## config.mk

```make
export PLATFORM = asap7
export DESIGN_NAME = round_ctrl
export DESIGN_NICKNAME = d
export VERILOG_FILES = /design/src/rtl/round_pkg.sv /design/src/rtl/round_ctrl_tick_prescaler.sv /design/src/rtl/round_ctrl.sv
export SDC_FILE = /design/constraint.sdc
export NUM_CORES = 1
export LEC_CHECK = 0
export BUFFER_PORTS_ARGS = -buffer_cell BUFx4_ASAP7_75t_R
export CAP_MARGIN = 20
export CORE_ASPECT_RATIO = 0.5
export CORE_MARGIN = 1.5
export CORE_UTILIZATION = 39
export CORNER = BC
export CTS_CLUSTER_DIAMETER = 5
export DETAILED_ROUTE_END_ITERATION = 6
export PLACE_DENSITY = 0.7
export SLEW_MARGIN = 20
export SYNTH_ARGS = -nofsm -noshare
export SYNTH_HDL_FRONTEND = slang
export SYNTH_HIERARCHICAL = 1
export SYNTH_MINIMUM_KEEP_SIZE = 0
export SYNTH_SLANG_ARGS = --single-unit
```

## constraint.sdc

```tcl
# times in ps, capacitances in fF
create_clock -name Clk100M -period 780 [get_ports Clk100M]
set_clock_uncertainty 10 [all_clocks]
set_input_delay 156 -clock Clk100M [delete_from_list [all_inputs] [get_ports Clk100M]]
set_output_delay 156 -clock Clk100M [all_outputs]
set_load 2 [all_outputs]
```

## src/rtl/round_pkg.sv

```systemverilog
// Shared constants and helpers for the round controller.
// State codes, count width and the absolute-error function.
package round_pkg;

    localparam int CNT_W = 8;
    localparam logic [CNT_W-1:0] ERR_SAT = 8'd127;
    localparam logic [CNT_W-1:0] CNT_MAX = 8'd255;

    localparam logic [2:0] S_IDLE   = 3'd0;
    localparam logic [2:0] S_ARM    = 3'd1;
    localparam logic [2:0] S_RUN    = 3'd2;
    localparam logic [2:0] S_SETTLE = 3'd3;
    localparam logic [2:0] S_REPORT = 3'd4;

    // |d| of a signed byte; -128 has no positive twin so it clips
    function automatic logic [CNT_W-1:0] abs_err(input logic [CNT_W-1:0] d);
        if (d == 8'h80)
            return ERR_SAT;
        else if (d[CNT_W-1])
            return ~d + 8'd1;
        else
            return d;
    endfunction

endpackage

```

## src/rtl/round_ctrl_tick_prescaler.sv

```systemverilog
// 1 ms tick enable derived from Clk100M.
// Restarts from zero whenever clr is asserted.
module tick_prescaler #(
    parameter int TICK_DIV = 100000
) (
    input  logic Clk100M,
    input  logic Rst_n,
    input  logic clr,
    output logic tick
);

    localparam int W = (TICK_DIV > 1) ? $clog2(TICK_DIV) : 1;
    localparam logic [W-1:0] LAST = W'(TICK_DIV - 1);

    logic [W-1:0] cnt;

    assign tick = (cnt == LAST);

    always_ff @(posedge Clk100M or negedge Rst_n) begin
        if (!Rst_n)
            cnt <= '0;
        else if (clr || tick)
            cnt <= '0;
        else
            cnt <= cnt + 1'b1;
    end

endmodule

```

## src/rtl/round_ctrl.sv

```systemverilog
// Round sequencer: arm countdown, counting window, score capture.
// Tracks the best absolute error seen since reset.
module round_ctrl
    import round_pkg::*;
#(
    parameter int TICK_DIV = 100000,
    parameter int ARM_MS   = 3000,
    parameter int ROUND_MS = 10000
) (
    input  logic       Clk100M,
    input  logic       Rst_n,
    input  logic       go,
    input  logic       abort,
    input  logic       user_tick,
    input  logic       symbol_tick,
    input  logic [7:0] score_diff,
    output logic       score_start,
    output logic       score_stop,
    output logic [7:0] user_count,
    output logic [7:0] magic_count,
    output logic [7:0] result,
    output logic       result_valid,
    input  logic       result_ack,
    output logic [7:0] best_err,
    output logic       busy
);

    localparam int MS_MAX = (ARM_MS > ROUND_MS) ? ARM_MS : ROUND_MS;
    localparam int MS_W   = $clog2(MS_MAX + 1);

    logic [2:0]      state;
    logic [2:0]      nxt;
    logic [MS_W-1:0] ms_cnt;
    logic            settle_cnt;
    logic            tick;
    logic            arm_done;
    logic            run_done;
    logic [7:0]      err;

    assign arm_done = tick && (ms_cnt == MS_W'(ARM_MS - 1));
    assign run_done = tick && (ms_cnt == MS_W'(ROUND_MS - 1));
    assign err      = abs_err(score_diff);
    assign busy     = (state != S_IDLE);

    tick_prescaler #(
        .TICK_DIV(TICK_DIV)
    ) u_presc (
        .Clk100M(Clk100M),
        .Rst_n  (Rst_n),
        .clr    (nxt != state),
        .tick   (tick)
    );

    // abort is checked before the tick boundary so it always wins
    always_comb begin
        nxt = state;
        unique case (state)
            S_IDLE:   if (go) nxt = S_ARM;
            S_ARM:    if (abort) nxt = S_IDLE;
                      else if (arm_done) nxt = S_RUN;
            S_RUN:    if (abort) nxt = S_IDLE;
                      else if (run_done) nxt = S_SETTLE;
            S_SETTLE: if (settle_cnt) nxt = S_REPORT;
            S_REPORT: if (result_ack) nxt = S_IDLE;
            default:  nxt = S_IDLE;
        endcase
    end

    always_ff @(posedge Clk100M or negedge Rst_n) begin
        if (!Rst_n) begin
            state        <= S_IDLE;
            ms_cnt       <= '0;
            settle_cnt   <= 1'b0;
            score_start  <= 1'b0;
            score_stop   <= 1'b0;
            user_count   <= '0;
            magic_count  <= '0;
            result       <= '0;
            result_valid <= 1'b0;
            best_err     <= CNT_MAX;
        end else begin
            state       <= nxt;
            score_start <= (state == S_ARM) && (nxt == S_RUN);
            score_stop  <= ((state == S_ARM || state == S_RUN) && nxt == S_IDLE)
                         || (state == S_RUN && nxt == S_SETTLE);

            if (nxt != state)
                ms_cnt <= '0;
            else if (tick)
                ms_cnt <= ms_cnt + 1'b1;

            settle_cnt <= (state == S_SETTLE) ? ~settle_cnt : 1'b0;

            if (state == S_IDLE && go) begin
                user_count  <= '0;
                magic_count <= '0;
            end else if (state == S_RUN && !abort) begin
                if (user_tick && user_count != CNT_MAX)
                    user_count <= user_count + 1'b1;
                if (symbol_tick && magic_count != CNT_MAX)
                    magic_count <= magic_count + 1'b1;
            end

            if (state == S_SETTLE && nxt == S_REPORT) begin
                result       <= score_diff;
                result_valid <= 1'b1;
                if (err < best_err)
                    best_err <= err;
            end else if (state == S_REPORT && nxt == S_IDLE) begin
                result_valid <= 1'b0;
            end
        end
    end

endmodule

```

## asap7_excerpts/config.mk

```make
# Some lines of asap7/config.mk
# The design's config.mk overrides what is set with ?=.
export DONT_USE_CELLS          = *x1p*_ASAP7* *xp*_ASAP7*
export DONT_USE_CELLS          += SDF* ICG*
export IO_PLACER_H             ?= M4
export IO_PLACER_V             ?= M5
export MIN_ROUTING_LAYER       ?= M2
export MIN_CLK_ROUTING_LAYER   ?= M4
export MAX_ROUTING_LAYER       ?= M7
```

## asap7_excerpts/tech.lef

```lef
# Some lines of asap7/lef/asap7_tech_1x_201209.lef
LAYER M1
  TYPE ROUTING ;
  DIRECTION VERTICAL ;
  PITCH 0.036 ;
  WIDTH 0.018 ;
END M1
LAYER M2
  TYPE ROUTING ;
  DIRECTION HORIZONTAL ;
  WIDTH 0.018 ;
  PITCH 0.045 0.036 ;
END M2
LAYER M3
  TYPE ROUTING ;
  DIRECTION VERTICAL ;
  PITCH 0.036 ;
  WIDTH 0.018 ;
END M3
LAYER M4
  TYPE ROUTING ;
  DIRECTION HORIZONTAL ;
  PITCH 0.048 ;
  WIDTH 0.024 ;
END M4
LAYER M5
  TYPE ROUTING ;
  DIRECTION VERTICAL ;
  PITCH 0.048 ;
  WIDTH 0.024 ;
END M5
LAYER M6
  TYPE ROUTING ;
  DIRECTION HORIZONTAL ;
  PITCH 0.064 ;
  WIDTH 0.032 ;
END M6
LAYER M7
  TYPE ROUTING ;
  DIRECTION VERTICAL ;
  PITCH 0.064 ;
  WIDTH 0.032 ;
  TYPE ROUTING ;
  DIRECTION VERTICAL ;
END M7
# Some lines of asap7/lef/asap7sc7p5t_28_R_1x_220121a.lef
SITE asap7sc7p5t
  CLASS CORE ;
  SIZE 0.054 BY 0.270 ;
END asap7sc7p5t
```

## asap7_excerpts/setRC.tcl

```tcl
# Some lines of asap7/setRC.tcl
# kohm/um and fF/um, for estimates until the routed wires are extracted.
set_layer_rc -layer M2 -resistance 4.62311E-02 -capacitance 1.84542E-01
set_layer_rc -layer M3 -resistance 3.63251E-02 -capacitance 1.53955E-01
set_layer_rc -layer M4 -resistance 2.03083E-02 -capacitance 1.89434E-01
set_layer_rc -layer M5 -resistance 1.93005E-02 -capacitance 1.71593E-01
set_layer_rc -layer M6 -resistance 1.18619E-02 -capacitance 1.76146E-01
set_layer_rc -layer M7 -resistance 1.25311E-02 -capacitance 1.47030E-01
set_wire_rc -signal -resistance 3.23151E-02 -capacitance 1.73323E-01
set_wire_rc -clock -resistance 5.13971E-02 -capacitance 1.44549E-01
```

## asap7_excerpts/cells.lib

```liberty
/* An excerpt, not the whole library; the values are those that the flow read. It holds, for a
   selection of cell families, the type with the most instances after synthesis of the first run. It
   also covers part of the worst setup path after synthesis of the first run. Some of that path's
   arcs have their delay table, in full. All files have the units and conditions of the first. Other
   cells, attributes and tables are omitted. */
/* asap7/lib/NLDM/asap7sc7p5t_INVBUF_RVT_FF_nldm_220122.lib.gz */
library (asap7sc7p5t_INVBUF_RVT_FF_nldm_211120) {
  delay_model : table_lookup;
  capacitive_load_unit (1,ff);
  leakage_power_unit : "1pW";
  time_unit : "1ps";
  voltage_unit : "1V";
  nom_temperature : 0;
  nom_voltage : 0.77;
  operating_conditions (PVT_0P77V_0C) {
    process : 1;
    temperature : 0;
    voltage : 0.77;
  }
  lu_table_template (delay_template_7x7_x1) {
    variable_1 : input_net_transition;
    variable_2 : total_output_net_capacitance;
  }
  cell (BUFx6f_ASAP7_75t_R) {
    area : 0.1458;
    pin (Y) {
      direction : output;
      function : "A";
      max_capacitance : 184.32;
      timing () {
        related_pin : "A";
        timing_sense : positive_unate;
        timing_type : combinational;
        cell_fall (delay_template_7x7_x1) {
          index_1 ("5, 10, 20, 40, 80, 160, 320");
          index_2 ("2.88, 5.76, 11.52, 23.04, 46.08, 92.16, 184.32");
          values ( \
            "11.6621, 13.293, 16.0337, 20.8956, 30.1405, 48.369, 84.7359", \
            "13.3651, 14.9841, 17.745, 22.5971, 31.841, 50.0699, 86.4332", \
            "16.4406, 18.0847, 20.795, 25.6444, 34.9128, 53.1437, 89.5148", \
            "20.8547, 22.59, 25.426, 30.38, 39.6808, 57.9089, 94.2168", \
            "27.0463, 28.9333, 31.9833, 37.1106, 46.4456, 64.7215, 101.006", \
            "35.7222, 37.8226, 41.1084, 46.4533, 55.8543, 74.0139, 110.301", \
            "48.2373, 50.5824, 54.2681, 60.1279, 69.7688, 87.9994, 124.265" \
          );
        }
      }
    }
    pin (A) {
      direction : input;
      capacitance : 1.33316;
    }
  }
  cell (INVx1_ASAP7_75t_R) {
    area : 0.04374;
    leakage_power () {
      value : 32.6162;
    }
    pin (Y) {
      direction : output;
      function : "!A";
      max_capacitance : 46.08;
      timing () {
        related_pin : "A";
        timing_sense : negative_unate;
        timing_type : combinational;
        cell_rise (delay_template_7x7_x1) {
          index_1 ("5, 10, 20, 40, 80, 160, 320");
          index_2 ("0.72, 1.44, 2.88, 5.76, 11.52, 23.04, 46.08");
          values ( \
            "5.14806, 7.10554, 10.9386, 18.4988, 33.611, 63.8098, 124.057", \
            "6.61307, 8.77241, 12.5882, 20.1878, 35.2695, 65.3812, 125.717", \
            "8.68634, 11.5546, 16.0743, 23.6779, 38.7117, 68.7532, 129.057", \
            "11.5826, 15.3862, 21.4407, 30.6086, 45.8807, 76.0423, 136.01", \
            "15.5679, 20.7902, 28.861, 41.2033, 59.6935, 89.9615, 149.886", \
            "21.3729, 28.3053, 39.0587, 55.8996, 80.5968, 117.616, 178.899", \
            "30.1036, 39.2435, 53.6985, 75.924, 109.691, 159.007, 233.942" \
          );
        }
      }
    }
    pin (A) {
      direction : input;
      capacitance : 0.683716;
    }
  }
}
/* asap7/lib/NLDM/asap7sc7p5t_SIMPLE_RVT_FF_nldm_211120.lib.gz */
library (asap7sc7p5t_SIMPLE_RVT_FF_nldm_250407) {
  lu_table_template (delay_template_7x7) {
    variable_1 : input_net_transition;
    variable_2 : total_output_net_capacitance;
  }
  cell (AND3x1_ASAP7_75t_R) {
    area : 0.08748;
    cell_leakage_power : 64.4823;
    leakage_power () {
      value : 64.4823;
    }
    pin (Y) {
      direction : output;
      function : "(A * B * C)";
      max_capacitance : 46.08;
      timing () {
        related_pin : "C";
        timing_sense : positive_unate;
        timing_type : combinational;
        cell_fall (delay_template_7x7) {
          index_1 ("5, 10, 20, 40, 80, 160, 320");
          index_2 ("0.72, 1.44, 2.88, 5.76, 11.52, 23.04, 46.08");
          values ( \
            "11.4215, 13.3751, 16.9057, 23.6723, 37.0274, 63.6743, 116.904", \
            "13.1027, 15.0537, 18.5917, 25.3606, 38.7264, 65.3638, 118.613", \
            "15.9746, 17.9579, 21.5274, 28.2997, 41.6746, 68.3109, 121.508", \
            "20.0091, 22.0642, 25.6933, 32.5355, 45.9396, 72.5796, 125.792", \
            "25.5281, 27.711, 31.4229, 38.2771, 51.6962, 78.3985, 131.616", \
            "33.1798, 35.5966, 39.5165, 46.4319, 59.8208, 86.5019, 139.816", \
            "44.1841, 46.9954, 51.2825, 58.402, 71.8316, 98.5371, 151.861" \
          );
        }
      }
    }
    pin (A) {
      direction : input;
      capacitance : 0.653322;
    }
    pin (B) {
      direction : input;
      capacitance : 0.612447;
    }
    pin (C) {
      direction : input;
      capacitance : 0.645417;
    }
  }
  cell (NAND2x1_ASAP7_75t_R) {
    area : 0.08748;
    cell_leakage_power : 73.0228;
    leakage_power () {
      value : 73.0228;
    }
    pin (Y) {
      direction : output;
      function : "(!A) + (!B)";
      max_capacitance : 46.08;
    }
    pin (A) {
      direction : input;
      capacitance : 1.07898;
    }
    pin (B) {
      direction : input;
      capacitance : 1.08055;
    }
  }
}
/* asap7/lib/NLDM/asap7sc7p5t_SEQ_RVT_FF_nldm_220123.lib */
library (asap7sc7p5t_SEQ_RVT_FF_nldm_220123) {
  cell (DFFASRHQNx1_ASAP7_75t_R) {
    area : 0.37908;
    leakage_power () {
      value : 190.671;
    }
    pin (QN) {
      direction : output;
      function : "IQN";
      max_capacitance : 46.08;
    }
    pin (CLK) {
      direction : input;
      capacitance : 0.503152;
    }
    pin (D) {
      direction : input;
      capacitance : 0.623429;
    }
    pin (RESETN) {
      direction : input;
      capacitance : 0.802909;
    }
    pin (SETN) {
      direction : input;
      capacitance : 1.16446;
    }
    ff (IQN,IQNN) {
      clear : "!SETN";
      clocked_on : "CLK";
      next_state : "!D";
      preset : "!RESETN";
    }
  }
}
```

== Word level (Yosys, flattened, before mapping) ==
Index checks and enable logic that the tools add are counted.
Cells by class
  order comparisons: 1
  $add $sub $neg: 5
  bitwise logic cells: 2
  mux-type cells: 22
  equality and inequality tests: 14
  reductions and logical operators: 26
Operator list (count)
  $mux 8: 8
  $mux 14: 2
  $add 8x1->8 const B: 3
  $mux 3: 7
  $add 17x1->17 const B: 1
  $eq 17x17->1 const B: 1
  $mux 17: 1
  $ne 8x8->1 const B: 2
  $pmux 3 s5: 1
  $add 14x1->14 const B: 1
  $eq 14x12->1 const B: 1
  $eq 14x14->1 const B: 1
  $eq 3x2->1 const B: 4
  $logic_and 1x1->1: 11
  $reduce_bool 2->1: 5
  $eq 8x8->1 const B: 1
  $lt 8x8->1: 1
  $not 8->8: 1
  $eq 3x3->1 const B: 2
  $logic_not 3->1: 2
  $reduce_and 2->1: 3
  $eq 3x1->1 const B: 1
  $logic_or 1x1->1: 3
  $mux 1: 3
  4 further kinds: 4
Storage, ports and cells
  output and inout bits: 36
  flip-flop bits (word level): 70

== Depth between registers and ports, before layout ==
Gate-level depths: netlist of the first run.
  word-level depth: 9
  gate-level depth with buffers: 15

== Cells and area by module ==
The synthesis of the first run kept the hierarchy.
Modules (own cells, without submodules)
  round_ctrl: seq. area each 20.091 µm², cells each 327, instances 1, area an instance 44.323 µm²
  tick_prescaler: seq. area each 6.444 µm², cells each 89, instances 1, area an instance 13.312 µm²

== Worst setup path before layout of the first run ==
OpenSTA, ideal clock, no wires.
  path type: reg2reg
  from: register u_presc.cnt[0]
  to: register u_presc.cnt[1]
  period minus slack after synthesis: 388.9 ps
  buffers on the path: 2
  arrival: 373.9 ps
  cell stages (with the launch flop): 15
  setup time: 5.0 ps
  slack: 391.1 ps
  cell sequence: DFFASRHQNx1 > OR5x1 > INVx1 > AND5x1 > INVx1 > OR5x1 > OR4x1 > AND3x1 > OA211x2 > BUFx2 > INVx1 > INVx1 > OA31x2 > BUFx6f > AND2x2
Between the ends
  word-level cells in the longest chain between the ends: 8
  elaborated cells on any way between the ends: 12
Ends and longest elaborated chain
  start: declaration: line round_ctrl_tick_prescaler.sv:15  | logic [W-1:0] cnt;
  start signal: assignment: line round_ctrl_tick_prescaler.sv:25  | cnt <= cnt + 1'b1;
  $eq 17x17->1 (*): line round_ctrl_tick_prescaler.sv:17  | assign tick = (cnt == LAST);
  net tick: line round_ctrl.sv:35  | logic tick;
  $logic_and 1x1->1 (on tied branches): line round_ctrl.sv:41, round_ctrl.sv:40
  $mux 3 (on tied branches): line round_ctrl.sv:62, round_ctrl.sv:60
  $mux 3 (on tied branches): line round_ctrl.sv:61, round_ctrl.sv:59
  $pmux 3 s5: line round_ctrl.sv:57  | unique case (state)
  $ne 3x3->1: line round_ctrl.sv:50  | .clr (nxt != state),
  $logic_or 1x1->1 (*): line round_ctrl_tick_prescaler.sv:22  | else if (clr || tick)
  $mux 17 (*): line round_ctrl_tick_prescaler.sv:22
Mark *: on every way through the listed nets, which the timed path passes. The rest lies on a longest branch.
A chain may end at the register's enable or synchronous reset.

== Worst setup path in the final report of the first run ==
  from: register u_presc.cnt[0]
  to: register u_presc.cnt[15]
The elaborated chain is that of the path after synthesis.

== Use of the excerpt's cells after synthesis of the first run ==
Instances and area
  DFFASRHQNx1: count 70, total area 26.536 µm²
  INVx1: count 64, total area 2.799 µm²
  AND3x1: count 41, total area 3.587 µm²
  NAND2x1: count 31, total area 2.712 µm²
  BUFx6f: count 3, total area 0.437 µm²
  other types (29): count 207, total area 21.564 µm²
  total: count 416, total area 57.635 µm²

== Slew, load and delay along the worst setup path after synthesis of the first run ==
OpenSTA, ideal clock, no wires.
Launch
  path type: reg2reg
  launch clock arrival: 0.0 ps
Arc by arc
  DFFASRHQNx1: timing arc CLK to QN, transitions rise to fall, slew at the input 0.0 ps, fanout 6, load capacitance 4.54 fF, cell delay 50.8 ps
  OR5x1: timing arc E to Y, transitions fall to fall, slew at the input 34.7 ps, fanout 6, load capacitance 4.14 fF, cell delay 47.6 ps
  INVx1: timing arc A to Y, transitions fall to rise, slew at the input 28.7 ps, fanout 1, load capacitance 0.52 fF, cell delay 9.0 ps
  AND5x1: timing arc D to Y, transitions rise to rise, slew at the input 10.6 ps, fanout 4, load capacitance 2.99 fF, cell delay 36.1 ps
  INVx1: timing arc A to Y, transitions rise to fall, slew at the input 25.6 ps, fanout 2, load capacitance 1.13 fF, cell delay 9.7 ps
  OR5x1: timing arc D to Y, transitions fall to fall, slew at the input 11.7 ps, fanout 6, load capacitance 4.13 fF, cell delay 44.2 ps
  OR4x1: timing arc B to Y, transitions fall to fall, slew at the input 28.6 ps, fanout 3, load capacitance 2.76 fF, cell delay 35.7 ps
  AND3x1: timing arc C to Y, transitions fall to fall, slew at the input 20.4 ps, fanout 1, load capacitance 0.57 fF, cell delay 15.6 ps
  OA211x2: timing arc A2 to Y, transitions fall to fall, slew at the input 6.1 ps, fanout 6, load capacitance 3.69 fF, cell delay 26.6 ps
  BUFx2: timing arc A to Y, transitions fall to fall, slew at the input 16.8 ps, fanout 10, load capacitance 6.27 fF, cell delay 23.8 ps
  INVx1: timing arc A to Y, transitions fall to rise, slew at the input 18.6 ps, fanout 1, load capacitance 0.68 fF, cell delay 8.3 ps
  INVx1: timing arc A to Y, transitions rise to fall, slew at the input 9.6 ps, fanout 3, load capacitance 1.86 fF, cell delay 8.8 ps
  OA31x2: timing arc B1 to Y, transitions fall to fall, slew at the input 11.4 ps, fanout 6, load capacitance 3.90 fF, cell delay 25.7 ps
  BUFx6f: timing arc A to Y, transitions fall to fall, slew at the input 15.8 ps, fanout 10, load capacitance 6.26 fF, cell delay 17.0 ps
  AND2x2: timing arc A to Y, transitions fall to fall, slew at the input 8.9 ps, fanout 1, load capacitance 0.62 fF, cell delay 14.8 ps
End of the path
  arrival: 373.9 ps
  data required time: 765.0 ps
  slack: 391.1 ps

==> results.md, run 1 <==
* Global route overflow at 0
* Vias at 4072
* Synth Register Bits at 70
* Ys async rst share at 1.000
* Drt first pass iters at 4
* Critical Path Start Type: register
* Flop2flop setup slack at 362 ps
* Clock slew at the register clock pins of the worst setup and hold paths at 17 ps
* R2R depth at 12
* Hold EP: user_count[7]$_DFFE_PN0P_
* Initial DRC Count at 61
* Class of the worst hold path: register to register
* Hold-fix buffers, CTS at 0
* Num rows at 31
* IO Pins at 51
* Final Hold Viols at 0
* TritonCTS clock tree: built
* Hold depth at 1
* FF/Latch Area at 26.54 µm²
* WL/cell at 1.752 µm
* N_diodes at 0
* Post-CTS Resized at 0
* Clock Sinks at 70
* Final ANT Viol Nets at 0
* Synth Instances at 416
* Peak Freq at 2393 MHz
* Crit path DAT at 452 ps
* Worst Hold Launch: user_count[7]$_DFFE_PN0P_
* Initial Util at 0.4010
* Yosys top cell area share at 0.4604
* Largest area contributor in the netlist: DFFASRHQNx1
* CP Class: register to register
* Worst Tran Pin Value at 147.4 ps
* Tot Pwr at 0.2587 mW
* Period utilization at 0.5357
* Crit end category: register
* R2r startpoint: u_presc/cnt[0]$_DFF_PN0_
* Status: finished clean
* Core area at 143.7 µm²
* Port bufs at 50
* Placer Congestion at 0.5560
* Final WL at 1.051 mm
* H-tree depth at 3
* Root Driver: BUFx4
* M2 wire length at 420 µm
* First-pass GRT wire length at 1.772 mm
* Nets at 548
* Post-CTS Setup Bufs at 0
* Final setup violation count at 0
* Worst rel slew slack at 0.5394
* CP required at 814 ps
* DRC Markers at 0
* Yosys warns at 33
* Max Cap Viol at 0
* Syn-to-layout area delta at 19.25%
* Post-detail-place hpwl at 769.2 µm
* Largest net degree at the start of global routing at 71
* Crit Path Max Fanout at 15
* Primary FF master, synth: DFFASRHQNx1
* Dominant cells by area after synthesis: DFFASRHQNx1 (46%), AND3x1 (6.2%), INVx1 (4.9%), NAND2x1 (4.7%), AND2x2 (3.8%)
* Multi-input logic area at 27.09 µm²
* Synthesized area per cell at 0.1385 µm²
* Final Max Slew Viols at 0
* Max Root-Sink Buffers at 2
* Cell Pwr Density at 3764 nW/µm²
* WL M3 at 514 µm
* Num CTS Buffers at 9
* Mapped cell area at 57.64 µm²
* Seq/Total Area, Yosys at 0.4604
* Gr usage total at 0.05639
* Average vias per placed instance at 6.787
* Chip Width at 20.19 µm
* TNS Setup at 0 ps
* Layout cell share with drive strength beyond 1 at 0.2900
* Clock latency on the worst-skew pair at 46 ps
* Distinct cell type count after synthesis at 34
* Placed insts at 584
* P_leak at 34.83 nW
* Peak supply drop at 1.254 mV
* Vias in the first global route at 3813
* CP Launch Point: u_presc/cnt[0]$_DFF_PN0_
* Die span in y at 11.60 µm
* Fillers at 746
* RSZ-0062 raised after global routing: false
* Die Footprint at 234.1 µm²
* R2R Path End: u_presc/cnt[15]$_DFF_PN0_
* Fin crit period at 417.9 ps
* Routed M4 length at 88 µm
* Non-Filler Instances at 600
[per-layer routing]
layer  global-route usage  up-vias  part of all wire
M4                0.01891       39             0.084
M1                      -     1575                 -
M5                0.01566        0             0.027
M2                 0.1274     2242              0.40
M3                 0.1128      216              0.49
M7                      0        -                 0
M6                      0        0                 0
[worst max-delay path: stages, from the launching register on]
cell,delay (ps)
DFFASRHQNx1,57
OR5x1,50
INVx1,10
AND5x1,37
INVx1,11
OR5x1,47
OR4x1,38
AND3x1,16
OA211x2,37
INVx1,12
INVx1,10
OA31x2,36
OA211x2,37
[metrics by stage]
stage | utilization | worst slack (ps) | cell area, µm² | hold slack, ps
4_1_cts | 0.4782 | 365.4 | 68.73 | 32.66
5_1_grt | 0.4782 | 350.7 | 68.73 | 33.59
2_1_floorplan | - | 391.1 | 60.61 | 29.72
6_report | 0.4782 | 362.1 | 68.73 | 32.59
3_3_place_gp | 0.4620 | 366.4 | 66.40 | 31.97
3_5_place_dp | 0.4620 | 363.0 | 66.40 | 32.50
[how the worst max path moves through the flow]
stage	slack, ps	endpoint	cells past startpoint
2_1_floorplan	391	u_presc/cnt[1]$_DFF_PN0_	14
3_3_place_gp	366	best_err[6]$_DFFE_PN1P_	8
3_5_place_dp	363	best_err[5]$_DFFE_PN1P_	8
4_1_cts	365	u_presc/cnt[14]$_DFF_PN0_	12
5_1_grt	351	u_presc/cnt[15]$_DFF_PN0_	12
6_report	362	u_presc/cnt[15]$_DFF_PN0_	12
[final cells by class]
type	count	share of cell area
clock buffers	16	0.03394
inverters	64	0.04073
multi-input cells	268	0.3941
flip-flops and latches	70	0.3861
well taps	62	0.02630
tie cells	70	0.04455
repair buffers	50	0.07425
[logic make-up after synthesis]
family / count (synthesis) / share of synthesized area
buf+inv: 76 / 0.06805
flops: 70 / 0.4604
fa+ha+maj: 1 / 0.002277
compound gates: 74 / 0.1412
simple gates: 180 / 0.2904
other cells: 2 / 0.001518
xor+xnor: 13 / 0.03618
[sequential cells by signal, indices dropped and copies added (netlist names)]
| name | flops |
|---|---|
| state | 3 |
| u_presc/cnt | 17 |
| settle_cnt | 1 |
| score_start | 1 |
| ms_cnt | 14 |
| best_err | 8 |
| user_count | 8 |
| result | 8 |
| score_stop | 1 |
| magic_count | 8 |
| result_valid | 1 |
[power by group]
part / total, mW / leakage [nW] / switching, mW / internal (mW)
clock network: 0.125 / 2.02 / 0.0477 / 0.0777
logic: 0.0447 / 25.7 / 0.0239 / 0.0207
registers: 0.0886 / 7.15 / 0.00458 / 0.0840
[layout by cell type (no fill, tap or decap), types with 10 or more instances in the layout]
cell,synthesis,layout
NAND2x1,31,31
INVx1,64,64
OR3x1,23,23
AO21x1,22,22
AND2x2,25,25
OR2x2,13,13
OAI21x1,11,11
BUFx4,0,59
TIEHIx1,2,70
OR4x1,16,16
OA211x2,16,16
DFFASRHQNx1,70,70
AND3x1,41,41
OA21x2,10,10
[cell usage after synthesis, types with 7 or more instances]
cell type / count
OA21x2: 10
OR2x2: 13
BUFx2: 7
DFFASRHQNx1: 70
OR5x1: 8
XNOR2x2: 9
NOR2x1: 9
OA211x2: 16
INVx1: 64
OR4x1: 16
OR3x1: 23
NAND2x1: 31
AND3x1: 41
AND2x2: 25
OAI21x1: 11
AO21x1: 22
Power figures use the tool's default switching activity.
==> inputs of run 2 (changes only) <==
--- a/config.mk
+++ b/config.mk
@@ -13,7 +13,7 @@
 export CORNER = BC
 export CTS_CLUSTER_DIAMETER = 5
 export DETAILED_ROUTE_END_ITERATION = 6
-export PLACE_DENSITY = 0.7
+export PLACE_DENSITY = 0.72
 export SLEW_MARGIN = 20
 export SYNTH_ARGS = -nofsm -noshare
 export SYNTH_HDL_FRONTEND = slang
==> constraint.sdc (replaced) <==
# times in ps, capacitances in fF
create_clock -name Clk100M -period 360 [get_ports Clk100M]
set_clock_uncertainty 10 [all_clocks]
set_input_delay 72 -clock Clk100M [delete_from_list [all_inputs] [get_ports Clk100M]]
set_output_delay 72 -clock Clk100M [all_outputs]
set_load 2 [all_outputs]
==> run 2 against run 1 <==
Compared with the run above: global-route usage down 0.095 points; routed wire length up 1.4%; via count up 1.8%.
==> results.md, run 2 (synthesized netlist as in run 1, its figures left out) <==
* Status: finished clean
* Placed insts at 598
* WL M3 at 509 µm
* Chip Width at 20.19 µm
* Drt first pass iters at 4
* H-tree depth at 3
* Port bufs at 50
* Slowest CP cell: DFFASRHQNx1
* Post-CTS Setup Bufs at 0
* Final Util at 0.4838
* IO Pins at 51
* Max Cap Viol at 0
* Ordered cell list for the critical path: INVx1, OR4x1, NOR2x1, AND5x2, INVx2, OR5x1, OR4x1, AND3x1, OA211x2, INVx3, INVx2, OA31x2, OA211x2
* Cell Pwr Density at 7260 nW/µm²
* Top sig layer: M5
* Design area at 69.53 µm²
* Buf/Inv on CP at 4
* Final Max Slew Viols at 0
* Die Footprint at 234.1 µm²
* M2 wire length at 426 µm
* Gr usage total at 0.05544
* Average vias per placed instance at 6.762
* Clock slew at the register clock pins of the worst setup and hold paths at 18 ps
* RSZ-0062 raised after global routing: false
* Layout cell share with drive strength beyond 1 at 0.3140
* Max Root-Sink Buffers at 2
* Final Hold Viols at 0
* Largest registers: u_presc/cnt x17, ms_cnt x14
* CP required at 392 ps
* Placer Congestion at 0.5445
* Clock Sinks at 70
* Largest Register: u_presc/cnt
* Period utilization at 0.9665
* Num rows at 31
* Crit Path Max Fanout at 15
* N_diodes at 0
* Crit path DAT at 380 ps
* Peak Freq at 2874 MHz
* Root Driver: BUFx4
* Class of the worst hold path: register to register
* Final worst slack at 12.06 ps
* Core area at 143.7 µm²
* Final setup violation count at 0
* TNS Setup at 0 ps
* Post-detail-place hpwl at 789.6 µm
* Setup WS pre-CTS at 16.23 ps
* Die span in y at 11.60 µm
* Final ANT Viol Nets at 0
* Routed M4 length at 91 µm
* Critical Path Start Type: register
* Vias in the first global route at 3787
* Most frequent cells in the layout: DFFASRHQNx1 (70), TIEHIx1 (70), INVx1 (61), BUFx4 (59), AND3x1 (41)
* Fillers at 771
* Syn-to-layout area delta at 20.64%
* Nets at 562
* Final WL at 1.066 mm
* Fin crit period at 347.9 ps
* Vias at 4145
* Max reg flops at 17
* Largest net degree at the start of global routing at 71
* WL/cell at 1.739 µm
* Hold-fix buffers, CTS at 0
* Initial DRC Count at 132
* Clock latency on the worst-skew pair at 47 ps
* P_leak at 36.15 nW
* Multi-input logic area at 27.26 µm²
* DRC Markers at 0
* Peak supply drop at 1.920 mV
* CP Class: register to register
* Worst Tran Pin Value at 143.8 ps
* Global route overflow at 0
* Top delay family on crit path: simple AND/OR/NAND/NOR gates
* Initial Util at 0.4010
* Crit end category: register
* Slowest cell delay on critical path at 49 ps
* FF/Latch Area at 26.54 µm²
* First-pass GRT wire length at 1.729 mm
* Post-CTS Resized at 0
* Num CTS Buffers at 9
* TritonCTS clock tree: built
* Non-Filler Instances at 613
* Placed Area at 67.86 µm²
* Worst rel slew slack at 0.5506
==> run 2: cell count changes in the layout (fill, tap and decap cells not counted), sizes merged <==
cell  previous run  this run
INV             64        68
BUF             66        75
==> run 2: path summary, 6_finish.rpt <==
check                           slack (ps)                  startpoint  cells past startpoint                    endpoint
worst max-delay path                    12   u_presc/cnt[13]$_DFF_PN0_                     13   u_presc/cnt[11]$_DFF_PN0_
worst min register to register          33  magic_count[7]$_DFFE_PN0P_                      1  magic_count[7]$_DFFE_PN0P_
worst max register to register          12   u_presc/cnt[13]$_DFF_PN0_                     13   u_presc/cnt[11]$_DFF_PN0_
max in group asynchronous              237                       Rst_n                      1     best_err[7]$_DFFE_PN1P_
min in group asynchronous               37                       Rst_n                      1      ms_cnt[10]$_DFFE_PN0P_
worst min-delay path                    33  magic_count[7]$_DFFE_PN0P_                      1  magic_count[7]$_DFFE_PN0P_
==> run 2: area by class of cell <==
class / instances / area share
well taps: 62 / 0.02600
multi-input cells: 268 / 0.3921
clock buffers: 11 / 0.01908
inverters: 64 / 0.04110
clock inverters: 4 / 0.005033
tie cells: 70 / 0.04403
flip-flops and latches: 70 / 0.3816
repair buffers: 64 / 0.09100
==> run 2: report_power, final <==
part / total, mW / switching (mW) / internal [mW]
combinational: 0.110 / 0.0587 / 0.0516
sequential: 0.187 / 0.00548 / 0.182
clock: 0.207 / 0.109 / 0.0977
==> run 2: per-layer routing <==
metal,up-vias,global-route usage
M7,-,0
M6,0,0
M5,0,0.01970
M4,41,0.02039
M3,209,0.1057
M2,2293,0.1257
M1,1602,-
==> run 2: stage by stage <==
| stage | hold WS (ps) | total power, mW |
|---|---|---|
| 2_1_floorplan | 29.72 | 0.2746 |
| 3_3_place_gp | 32.30 | 0.3023 |
| 3_5_place_dp | 32.89 | 0.3026 |
| 4_1_cts | 33.02 | 0.5083 |
| 5_1_grt | 32.93 | 0.5203 |
| 6_report | 33.16 | 0.5048 |
